==> src/rtl/spi_clkgen.sv <==
// spi_clkgen: programmable SCK divider with CPOL idle level and edge strobes.
// Define SPI_CLKGEN_GAP_EN to add an inter-frame GAP state of GAP_CYC cycles.
module spi_clkgen #(
  parameter int DIV_WIDTH = 16,
  parameter int GAP_CYC   = 4
) (
  input  logic                 clk_i,
  input  logic                 rst_n_i,
  input  logic                 en_i,
  input  logic                 last_i,
  input  logic                 cpol_i,
  input  logic [DIV_WIDTH-1:0] div_i,
  output logic                 spi_clk_o,
  output logic                 pos_edge_o,
  output logic                 neg_edge_o,
  output logic                 idle_o
);

  localparam int GW = $clog2(GAP_CYC + 2);

`ifdef SPI_CLKGEN_GAP_EN
  localparam bit GAP_ON = (GAP_CYC != 0);
`else
  localparam bit GAP_ON = 1'b0;
`endif

  typedef enum logic [1:0] {
    S_IDLE = 2'd0,
    S_RUN  = 2'd1,
    S_STOP = 2'd2,
    S_GAP  = 2'd3
  } state_t;

  state_t r_state;
  state_t w_state_nxt;

  logic [DIV_WIDTH-1:0] r_cnt;
  logic [DIV_WIDTH-1:0] w_cnt_nxt;
  logic [DIV_WIDTH-1:0] r_div;
  logic [DIV_WIDTH-1:0] w_div_nxt;
  logic                 r_cpol;
  logic                 w_cpol_nxt;
  logic [GW-1:0]        r_gap;
  logic [GW-1:0]        w_gap_nxt;

  logic r_clk;
  logic r_pos;
  logic r_neg;
  logic r_idle;
  logic w_clk_nxt;
  logic w_pos_nxt;
  logic w_neg_nxt;
  logic w_idle_nxt;

  logic w_tick;
  logic w_at_idle;
  logic w_stop_req;
  logic w_toggle;

  assign w_tick     = (r_cnt == '0);
  assign w_at_idle  = (r_clk == r_cpol);
  assign w_stop_req = last_i | ~en_i;

  // STOP only divides while SCK is away from its idle level
  assign w_toggle = w_tick &
                    ((r_state == S_RUN) |
                     ((r_state == S_STOP) & ~w_at_idle));

  always_ff @(posedge clk_i or negedge rst_n_i) begin
    if (!rst_n_i) begin
      r_state <= S_IDLE;
    end else begin
      r_state <= w_state_nxt;
    end
  end

  always_comb begin
    w_state_nxt = r_state;
    unique case (r_state)
      S_IDLE: begin
        if (en_i) begin
          w_state_nxt = S_RUN;
        end
      end
      S_RUN: begin
        if (w_stop_req) begin
          w_state_nxt = S_STOP;
        end
      end
      S_STOP: begin
        if (w_at_idle) begin
          w_state_nxt = GAP_ON ? S_GAP : S_IDLE;
        end
      end
      S_GAP: begin
        if (r_gap <= GW'(1)) begin
          w_state_nxt = S_IDLE;
        end
      end
    endcase
  end

  always_comb begin
    w_cnt_nxt  = r_cnt;
    w_div_nxt  = r_div;
    w_cpol_nxt = r_cpol;
    w_gap_nxt  = r_gap;
    w_clk_nxt  = r_clk;
    w_pos_nxt  = 1'b0;
    w_neg_nxt  = 1'b0;
    w_idle_nxt = (w_state_nxt == S_IDLE);
    unique case (r_state)
      S_IDLE: begin
        w_clk_nxt = cpol_i;
        if (en_i) begin
          w_div_nxt  = div_i;
          w_cpol_nxt = cpol_i;
          w_cnt_nxt  = div_i;
        end
      end
      S_RUN,
      S_STOP: begin
        if (w_tick) begin
          w_cnt_nxt = r_div;
        end else begin
          w_cnt_nxt = r_cnt - DIV_WIDTH'(1);
        end
        if (w_toggle) begin
          w_clk_nxt = ~r_clk;
          w_pos_nxt = ~r_clk;
          w_neg_nxt = r_clk;
        end
        if (w_state_nxt == S_GAP) begin
          w_gap_nxt = GW'(GAP_CYC);
        end
      end
      S_GAP: begin
        w_clk_nxt = r_cpol;
        w_gap_nxt = r_gap - GW'(1);
      end
    endcase
  end

  always_ff @(posedge clk_i or negedge rst_n_i) begin
    if (!rst_n_i) begin
      r_cnt  <= '0;
      r_div  <= '0;
      r_cpol <= 1'b0;
      r_gap  <= '0;
      r_clk  <= 1'b0;
      r_pos  <= 1'b0;
      r_neg  <= 1'b0;
      r_idle <= 1'b1;
    end else begin
      r_cnt  <= w_cnt_nxt;
      r_div  <= w_div_nxt;
      r_cpol <= w_cpol_nxt;
      r_gap  <= w_gap_nxt;
      r_clk  <= w_clk_nxt;
      r_pos  <= w_pos_nxt;
      r_neg  <= w_neg_nxt;
      r_idle <= w_idle_nxt;
    end
  end

  assign spi_clk_o  = r_clk;
  assign pos_edge_o = r_pos;
  assign neg_edge_o = r_neg;
  assign idle_o     = r_idle;

endmodule
==> config.mk <==
export PLATFORM = asap7
export DESIGN_NAME = spi_clkgen
export DESIGN_NICKNAME = d
export VERILOG_FILES = /design/src/rtl/spi_clkgen.sv
export SDC_FILE = /design/constraint.sdc
export NUM_CORES = 1
export LEC_CHECK = 0
export ABC_AREA = 0
export BUFFER_PORTS_ARGS = -buffer_cell BUFx2_ASAP7_75t_R
export CORE_MARGIN = 1
export CORE_UTILIZATION = 35
export CORNER = TC
export CTS_CLUSTER_DIAMETER = 5
export DETAILED_ROUTE_END_ITERATION = 6
export GPL_ROUTABILITY_DRIVEN = 0
export SYNTH_ARGS = -nofsm -noshare
export SYNTH_HDL_FRONTEND = slang
export SYNTH_SLANG_ARGS = --single-unit
export TNS_END_PERCENT = 100
==> constraint.sdc <==
# times in ps, capacitances in fF
create_clock -name clk_i -period 540 [get_ports clk_i]
set_input_delay 27 -clock clk_i [delete_from_list [all_inputs] [get_ports clk_i]]
set_output_delay 27 -clock clk_i [all_outputs]
set_load 0.5 [all_outputs]
# Word-level counts from Yosys, hierarchy flattened
# Index checks and enable logic that the tools add are counted.
# W data, S select, Z words.
# classes
addsub	2
multipliers	0
n_div	0
magnitude_cmp	1
eq_ne	8
shift	0
muxes	16
bitwise	7
n_reduce_logical	9
# ops
operator	count
$mux W16	2
$pmux W16 S2	1
$logic_not A16 Y1	1
$sub A16 B1 Y16 const B	1
$mux W2	4
$pmux W2 S4	1
$eq A2 B2 Y1 const B	3
$ne A2 B2 Y1 const B	3
$pmux W3 S2	1
$reduce_and A2 Y1	3
$mux W1	5
$logic_not A2 Y1	2
$reduce_bool A2 Y1	2
$le A3 B1 Y1 const B	1
$mux W3	1
$not A1 Y1	3
$pmux W1 S3	1
$sub A3 B1 Y3 const B	1
$and A1 B1 Y1	2
$eq A2 B1 Y1 const B	1
$or A1 B1 Y1	2
$reduce_or A2 Y1	1
$eq A1 B1 Y1	1
# totals
regBits	42
latch_bits	0
ramBits	0
romBits	0
input_bits	21
output_inout_bits	4
memories	0

# Longest topological paths before layout
# Gate-level depths: netlist (run 1).
# depth
depth_word	7
depth_mapped	6
mapped_depth_nobuf	5

# Least setup slack after synthesis (run 1)
# No wires, ideal clock.
# synth_timing
path_type	reg2reg
startpoint	register r_cnt[0]
endpoint	register r_cnt[6]
setup_time_ps	8.6
arrival_ps	259.4
required_time_ps	531.4
setup_slack_ps	271.9
path_stages_with_launch	7
period_less_slack_ps	268.1
cell_sequence	DFFASRHQNx1 AND4x1 BUFx6f AND3x1 XNOR2x2 OA211x2 AO221x1
# synth_via
elab_chain_len	3
elab_cells_between_ends	4
classes_between	add/sub: 1; mux: 2; reduce/logical: 1
# synth_rtl
item	line_no	source
start: declaration	37	logic [DIV_WIDTH-1:0] r_cnt;
start signal: assignment	155	r_cnt <= w_cnt_nxt;
$sub A16 B1 Y16 / $logic_not A16 Y1 (equally long branches)	126, 60	
$mux W16 (*)	123	if (w_tick) begin
$pmux W16 S2 (*)	112	unique case (r_state)
# Mark *: on every way between the ends. The rest lies on a longest branch, timed or not.
# A chain may end at the register's enable or synchronous reset.

# Final worst setup path (run 1)
# layout_timing
startpoint	register r_state[1]
endpoint	register r_cnt[14]
# layout_via
elab_chain_len	4
elab_cells_between_ends	8
classes_between	eq/ne: 3; mux: 1; reduce/logical: 4
# layout_rtl
item	line_no	source
start: declaration	34	state_t r_state;
start signal: assignment	73	r_state <= w_state_nxt;
$eq A2 B1 Y1 / $eq A2 B2 Y1 (equally long branches)	112	
$reduce_or A2 Y1	112	
$reduce_bool A2 Y1 (no line)	n/a	
$reduce_and A2 Y1 (no line)	n/a	
# Parallel ways exist; a longest one is shown, timed or not.

==> results.txt, run 1 <==
status = finished with violations
failing checks = negative hold slack
total number of vias = 2390
Pins Over Slew Limit = 0
largest net degree at the start of global routing = 43
Multi-input gate area = 16.6 um2
diode count = 0
Finished Cell Area = 41.7 um2
fill cell count = 507
I/O pin count = 25
Clock Pin Slew Worst Setup and Hold Paths = 36 ps
Seq/Total Area, Yosys = 46.1%
most used flip-flop cell after synthesis = DFFASRHQNx1
maximum VDD drop = 2.55 mV
Die Y = 11.9 um
most numerous cell in the Yosys netlist = DFFASRHQNx1
total power draw = 497 uW
crit end category = register
CTS buffer count = 5
H-tree levels = 2
Clock Latency Late Sink = 55 ps
Crit path largest cell delay = 101 ps
DRC errors left = 0
RSZ-0062 raised after global routing = no
max frequency = 2780 MHz
r2r setup slk = 180 ps
period utilization = 66.7%
Pre-Repair DR Iteration Count = 4
# Max-Cap Violations = 0
post-synthesis cell area = 34.6 um2
first-pass GRT wire length = 1040 um
Post-CTS Hold Fix Bufs = 18
relative slew slack = 39.0%
r2r startpoint = r_state[1]$_DFF_PN0_
fraction of registers with async set/reset = 100%
routed length per instance = 1.64 um
Nets = 328
crit path DAT = 396 ps
# rows = 36
Worst Max-Slew Pin Slew = 195 ps
pwr/cell area = 11900 nW/um2
WS Path Type = reg2reg
Register Area = 15.9 um2
Total Die Area = 143 um2
Core Area = 96.1 um2
GRT Total Usage = 5.74%
Critical Path Slowest Stage Cell = DFFASRHQNx1
Vias per Instance = 6.29
postcts setup bufs = 0
Area Growth Syn to Fin = 20.7%
critical path launch point = r_state[1]$_DFF_PN0_
top-area cell type share of the netlist area = 46.1%
synth warn = 1
Post-synth top cells = 42 x DFFASRHQNx1, 24 x INVx1, 19 x AO21x1
Synth Instances = 225
top cells by area, synth = DFFASRHQNx1 46%, XNOR2x2 5.6%, AO21x1 4.8%
area leader, netlist = DFFASRHQNx1
PostCTS Resize Cnt = 0
total gr overflow = 0
clk root buf = BUFx2
Setup Total Neg Slack = 0 ps
Clock Sinks = 42
Final setup viols = 0
port bufs = 24
synth unique cells = 33
final antenna-violating net count = 0
wirelength, routed = 624 um
HP Class = in2async
peak fanout along the critical path = 19
Syn Area/Cell = 0.154 um2
#FFs+latches synth = 42
endpoints failing hold = 2
worst hold slack = -1.52 ps
Critical Path RT = 575 ps
clock buffer depth = 2
Final Skew = 5.88 ps
chip width = 11.9 um
share of layout cells above drive strength 1 = 30.5%
detailed placer's ending HPWL = 439 um
starting density of the core = 36.0%
Final Critical Period = 360 ps
Critical Path, Cell by Cell = AND3x1, BUFx6f, NOR2x1, AO22x1, AOI211x1
CTS tree = done
Critical Path Source Type = register
post-layout util = 43.4%
placed inst area = 39.6 um2
Starting DRT DRC Count = 104
number of global-route vias before repair = 2217
P_leak = 0.0251 uW
[flip-flops by register name (all words and copies together) (netlist names)]
register,count
idle_o,1
neg_edge_o,1
pos_edge_o,1
r_cnt,16
r_cpol,1
r_div,16
r_gap,3
r_state,2
spi_clk_o,1
[layer usage]
layer	GRT usage, %	routed length [um]	up-vias	share of wire [%]
M1	-	-	909	-
M2	13.4	250	1355	40
M3	11.5	316	104	51
M4	1.21	37	22	5.9
M5	2.08	20	0	3.2
M6	0	0	0	0
M7	0	0	-	0
[where the power goes]
group	switching (uW)	internal (uW)	leakage, uW
Sequential	54.4	156	0.00727
Combinational	109	124	0.0169
Clock	28.8	25.2	0.000955
Total	192	305	0.0251
[per-stage QoR]
step                hold WS [ps]  worst slack (ps)  instances
floorplan                  0.332               272        266
global placement            53.8               188        354
detailed placement          53.7               185        354
CTS                        0.547               180        380
global route                1.20               166        380
finish                     -1.52               180        380
[worst max-delay path: cells and delay by family, from the launching register on]
family / cells / cell delay [ps]
flops: 1 / 101
buf+inv: 1 / 47
simple gates: 2 / 130
compound gates: 2 / 57
[final timing paths]
path / endpoint / cells past startpoint
worst max-delay path: r_cnt[14]$_DFFE_PN0P_ / 5
max in group asynchronous: idle_o$_DFF_PN1_ / 1
worst min register to register: r_div[10]$_DFFE_PN0P_ / 1
worst min-delay path: r_gap[2]$_DFFE_PN0P_ / 1
worst max register to register: r_cnt[14]$_DFFE_PN0P_ / 5
min in group clk_i: r_div[1]$_DFFE_PN0P_ / 3
[kinds of logic after synthesis]
family          share of synthesized area, %
compound gates                          22.2
xor+xnor                                7.93
other cells                            0.127
flops                                   46.1
buf+inv                                 5.78
simple gates                            17.9
[placed cells by master (no fill, tap or decap), drive strengths merged]
cell,n
BUF,52
DFFASRHQN,42
TIEHI,42
INV,25
AO21,19
NOR2,18
AND3,15
XNOR2,12
OA211,12
AND4,11
NAND2,9
AO221,9
OAI21,7
AOI211,6
AOI21,5
XOR2,5
AND2,5
OR3,3
OA21,3
OR2,2
OA22,1
AND5,1
OAI22,1
AO32,1
OR4,1
AO22,1
[area by class of cell]
class	count	share of cell area (%)
Tap cell	72	5.03
Multi-Input combinational cell	147	39.8
Sequential cell	42	38.2
Timing Repair Buffer	44	7.90
Tie cell	42	4.40
Inverter	25	2.73
Clock buffer	8	1.96
No activity file was read; power rests on OpenSTA's default activity.
==> run 2, diff against run 1 <==
==> constraint.sdc (replaced) <==
# times in ps, capacitances in fF
create_clock -name clk_i -period 290 [get_ports clk_i]
set_input_delay 14.5 -clock clk_i [delete_from_list [all_inputs] [get_ports clk_i]]
set_output_delay 14.5 -clock clk_i [all_outputs]
set_load 0.5 [all_outputs]
==> results.txt, run 2 (synthesis gave the netlist of run 1 again) <==
starting density of the core = 36.0%
Starting DRT DRC Count = 95
Critical Path RT = 342 ps
Die Y = 11.9 um
RSZ-0062 raised after global routing = no
Multi-input gate area = 16.6 um2
share of layout cells above drive strength 1 = 37.2%
Area Growth Syn to Fin = 28.3%
pwr/cell area = 22000 nW/um2
first-pass GRT wire length = 1090 um
wire length on M4 = 49 um
HP Class = in2reg
DRC errors left = 0
Pins Over Slew Limit = 0
H-tree levels = 2
Final setup viols = 0
peak fanout along the critical path = 7
Vias per Instance = 6.12
Core Area = 96.1 um2
final antenna-violating net count = 0
most frequent cells in the layout = 67 x BUFx2, 42 x DFFASRHQNx1, 42 x TIEHIx1
CTS tree = done
P_leak = 0.0281 uW
Final Critical Period = 279 ps
Final Skew = 6.12 ps
Clock Latency Late Sink = 56 ps
relative slew slack = 41.8%
Pre-Repair DR Iteration Count = 2
Register Area = 15.9 um2
Nets = 361
M3 WL = 317 um
crit end category = register
WS Path Type = reg2reg
postcts setup bufs = 0
most common cell after layout, fill and taps aside = BUFx2
total number of vias = 2526
chip width = 11.9 um
period utilization = 96.3%
crit path DAT = 331 ps
detailed placer's ending HPWL = 457 um
Total Die Area = 143 um2
Critical Path Source Type = register
M2 wire length = 255 um
Worst Max-Slew Pin Slew = 186 ps
Clock Sinks = 42
port bufs = 24
clock buffer depth = 2
endpoints failing hold = 0
maximum VDD drop = 6.02 mV
CTS buffer count = 5
status = completed
routed length per instance = 1.56 um
Setup Total Neg Slack = 0 ps
largest net degree at the start of global routing = 43
I/O pin count = 25
GRT Total Usage = 5.93%
Clock Pin Slew Worst Setup and Hold Paths = 41 ps
diode count = 0
wirelength, routed = 643 um
clk root buf = BUFx2
# Max-Cap Violations = 0
largest registers = r_cnt: 16 flops, r_div: 16 flops, r_gap: 3 flops
# rows = 36
post-layout util = 46.2%
total gr overflow = 0
number of global-route vias before repair = 2391
max frequency = 3580 MHz
fill cell count = 536
## run 2: per-stage QoR
step	worst slack, ps	cell area, um2	cells	hold slack (ps)	power (uW)
after floorplan	21.9	36.4	266	-12.2	779
after global placement	19.1	40.7	367	41.0	861
after detailed placement	20.9	40.7	367	41.1	865
after CTS	13.7	44.3	413	0.820	977
after global routing	5.18	44.3	413	2.20	1010
final	10.7	44.3	413	1.15	973
## run 2: metal layers
layer,GRT usage (%),part of all wire (%),vias to the layer above
M1,-,-,976
M2,13.9,40,1412
M3,11.9,49,116
M4,1.50,7.6,22
M5,1.85,3.3,0
M6,0,0,0
M7,0,0,-
## run 2: what timing repair did
| item | 4_1_cts | 5_1_grt |
|---|---|---|
| endpoints found under the hold margin | 74 | 0 |
| gates resized for setup | 0 | 0 |
| hold buffers | 38 | 0 |
## run 2: final cells by class
cell class	instances	area share [%]
multi-input cells	147	37.5
flip-flops and latches	42	35.9
repair buffers	77	13.3
well taps	72	4.74
tie cells	42	4.14
inverters	25	2.56
clock buffers	7	1.74
clock inverters	1	0.164
## run 2: path summary, 6_finish.rpt
| kind | slack (ps) | startpoint | cells past startpoint | endpoint |
|---|---|---|---|---|
| hold / removal | 1 | en_i | 5 | idle_o$_DFF_PN1_ |
| max in group asynchronous | 209 | rst_n_i | 2 | idle_o$_DFF_PN1_ |
| hold reg to reg | 55 | r_div[8]$_DFFE_PN0P_ | 1 | r_div[8]$_DFFE_PN0P_ |
| min in group asynchronous | 5 | rst_n_i | 2 | r_gap[2]$_DFFE_PN0P_ |
| setup / recovery | 11 | r_cnt[8]$_DFFE_PN0P_ | 5 | r_cnt[3]$_DFFE_PN0P_ |
| setup reg to reg | 11 | r_cnt[8]$_DFFE_PN0P_ | 5 | r_cnt[3]$_DFFE_PN0P_ |
## run 2: worst max-delay path: stages (launching register included)
cell and delay, ps:
DFFASRHQNx1 88, AND5x2 52, AND4x2 50, INVx4 17, OA211x2 34, AO221x1 31
## run 2: power by group
| part | internal [uW] | switching, uW | leakage (uW) |
|---|---|---|---|
| Clock | 47.9 | 57.9 | 0.00103 |
| Combinational | 265 | 233 | 0.0198 |
| Sequential | 290 | 80.1 | 0.00727 |
==> run 3, diff against run 2 <==
==> constraint.sdc (replaced) <==
# times in ps, capacitances in fF
create_clock -name clk_i -period 235 [get_ports clk_i]
set_input_delay 11.75 -clock clk_i [delete_from_list [all_inputs] [get_ports clk_i]]
set_output_delay 11.75 -clock clk_i [all_outputs]
set_load 0.5 [all_outputs]
==> results.txt, run 3 (synthesis gave the netlist of run 1 again) <==
top sig layer = M5
RSZ-0062 raised after global routing = yes
pwr/cell area = 27400 nW/um2
Final setup viols = 17
crit path DAT = 312 ps
Comb pwr share = 56.7%
P_leak = 0.0330 uW
peak fanout along the critical path = 9
diode count = 0
period utilization = 110%
Critical Path RT = 287 ps
Final Skew = 6.09 ps
Inst Count DP = 391
max frequency = 3850 MHz
share of layout cells above drive strength 1 = 43.9%
CTS buffer count = 5
WS Path Type = reg2reg
relative slew slack = 76.1%
HP Class = in2reg
total gr overflow = 0
largest registers = r_cnt: 16 flops, r_div: 16 flops, r_gap: 3 flops
Starting DRT DRC Count = 54
fin cells = 446
wire length on M4 = 60 um
Total Die Area = 143 um2
Final WS setup = -24.6 ps
Area Growth Syn to Fin = 37.8%
clock buffer depth = 2
Die Y = 11.9 um
Clock Pin Slew Worst Setup and Hold Paths = 40 ps
Net Sw Frac = 36.9%
Pre-Repair DR Iteration Count = 4
number of global-route vias before repair = 2491
GRT Total Usage = 6.05%
Critical Path Source Type = register
clk root buf = BUFx2
routed length per instance = 1.47 um
port bufs = 24
CTS tree = done
post-layout util = 49.6%
DRC errors left = 0
# rows = 36
most common cell after layout, fill and taps aside = BUFx2
sequential share of power = 33.5%
endpoints failing hold = 0
wirelength, routed = 656 um
M2 wire length = 279 um
# Max-Cap Violations = 0
Pins Over Slew Limit = 0
final antenna-violating net count = 0
crit end category = register
first-pass GRT wire length = 1100 um
dpl ws = -21.8 ps
M3 WL = 300 um
status = finished with violations
Final Critical Period = 260 ps
detailed placer's ending HPWL = 484 um
H-tree levels = 2
total number of vias = 2684
maximum VDD drop = 9.61 mV
Worst Max-Slew Pin Slew = 76.4 ps
Clock Latency Late Sink = 56 ps
Core Area = 96.1 um2
largest net degree at the start of global routing = 27
I/O pin count = 25
failing checks = negative setup slack
most frequent cells in the layout = 71 x BUFx2, 42 x DFFASRHQNx1, 42 x TIEHIx1
P_sw = 481 uW
Clock Power Share = 9.8%
Vias per Instance = 6.02
Clock Sinks = 42
starting density of the core = 36.0%
cell internal pwr = 822 uW
chip width = 11.9 um
Nets = 394
## run 3: cell types whose count changed in the layout (fill, tap and decap cells not counted), sizes merged
cell / previous run / this run
BUF: 84 / 117
## run 3: area by class of cell
class                      count  area [um2]
fill                         514        48.4
multi-input combinational    147        16.8
sequential                    42        15.9
timing repair buffer         110        8.95
tap                           72        2.10
tie                           42        1.84
inverter                      25        1.15
clock buffer                   7       0.744
clock inverter                 1      0.0875
## run 3: stage by stage
stage                     area [um2]  TNS (ps)  hold WS [ps]  power, uW
final                           47.6      -317          4.01       1300
after CTS                       47.5      -310          1.62       1310
after global placement          43.1      -232          26.1       1140
after global routing            47.6      -457         0.888       1360
after floorplan                 36.6      -303         -14.9        972
after detailed placement        43.1      -252          26.4       1150
## run 3: timing repair
item,in CTS,in global routing
pin swaps,3,0
resized for setup,1,3
setup buffers,5,0
hold endpoints to repair,52,0
setup endpoints to repair,17,18
hold buffers,42,0
## run 3: power by group through the flow
stage	Combinational [uW]	Clock [uW]	Sequential, uW
5_1_grt	776	137	444
2_1_floorplan	509	0	463
3_5_place_dp	699	0	447
4_1_cts	737	131	437
3_3_place_gp	694	0	448
6_report	739	128	436
## run 3: critical path: stages (launching register included)
cell and delay [ps]:
DFFASRHQNx1 69, AND4x1 37, BUFx6f 23, AND3x4 29, XNOR2x2 34, OA211x2 34, AO221x1 30
## run 3: routing by layer
| layer | vias up | track usage (%) |
|---|---|---|
| M7 | - | 0 |
| M6 | 0 | 0 |
| M5 | 0 | 1.40 |
| M4 | 18 | 1.98 |
| M3 | 125 | 11.6 |
| M2 | 1500 | 14.8 |
| M1 | 1041 | - |
## run 3: path summary, 6_finish.rpt
kind	start	endpoint	slack (ps)	cells after the start
worst max-delay path	r_cnt[3]$_DFFE_PN0P_	r_cnt[6]$_DFFE_PN0P_	-25	6
worst min-delay path	div_i[14]	r_cnt[14]$_DFFE_PN0P_	4	5
worst max register to register	r_cnt[3]$_DFFE_PN0P_	r_cnt[6]$_DFFE_PN0P_	-25	6
worst min register to register	r_div[13]$_DFFE_PN0P_	r_div[13]$_DFFE_PN0P_	53	1
max in group asynchronous	rst_n_i	idle_o$_DFF_PN1_	162	5
min in group asynchronous	rst_n_i	r_div[10]$_DFFE_PN0P_	8	5
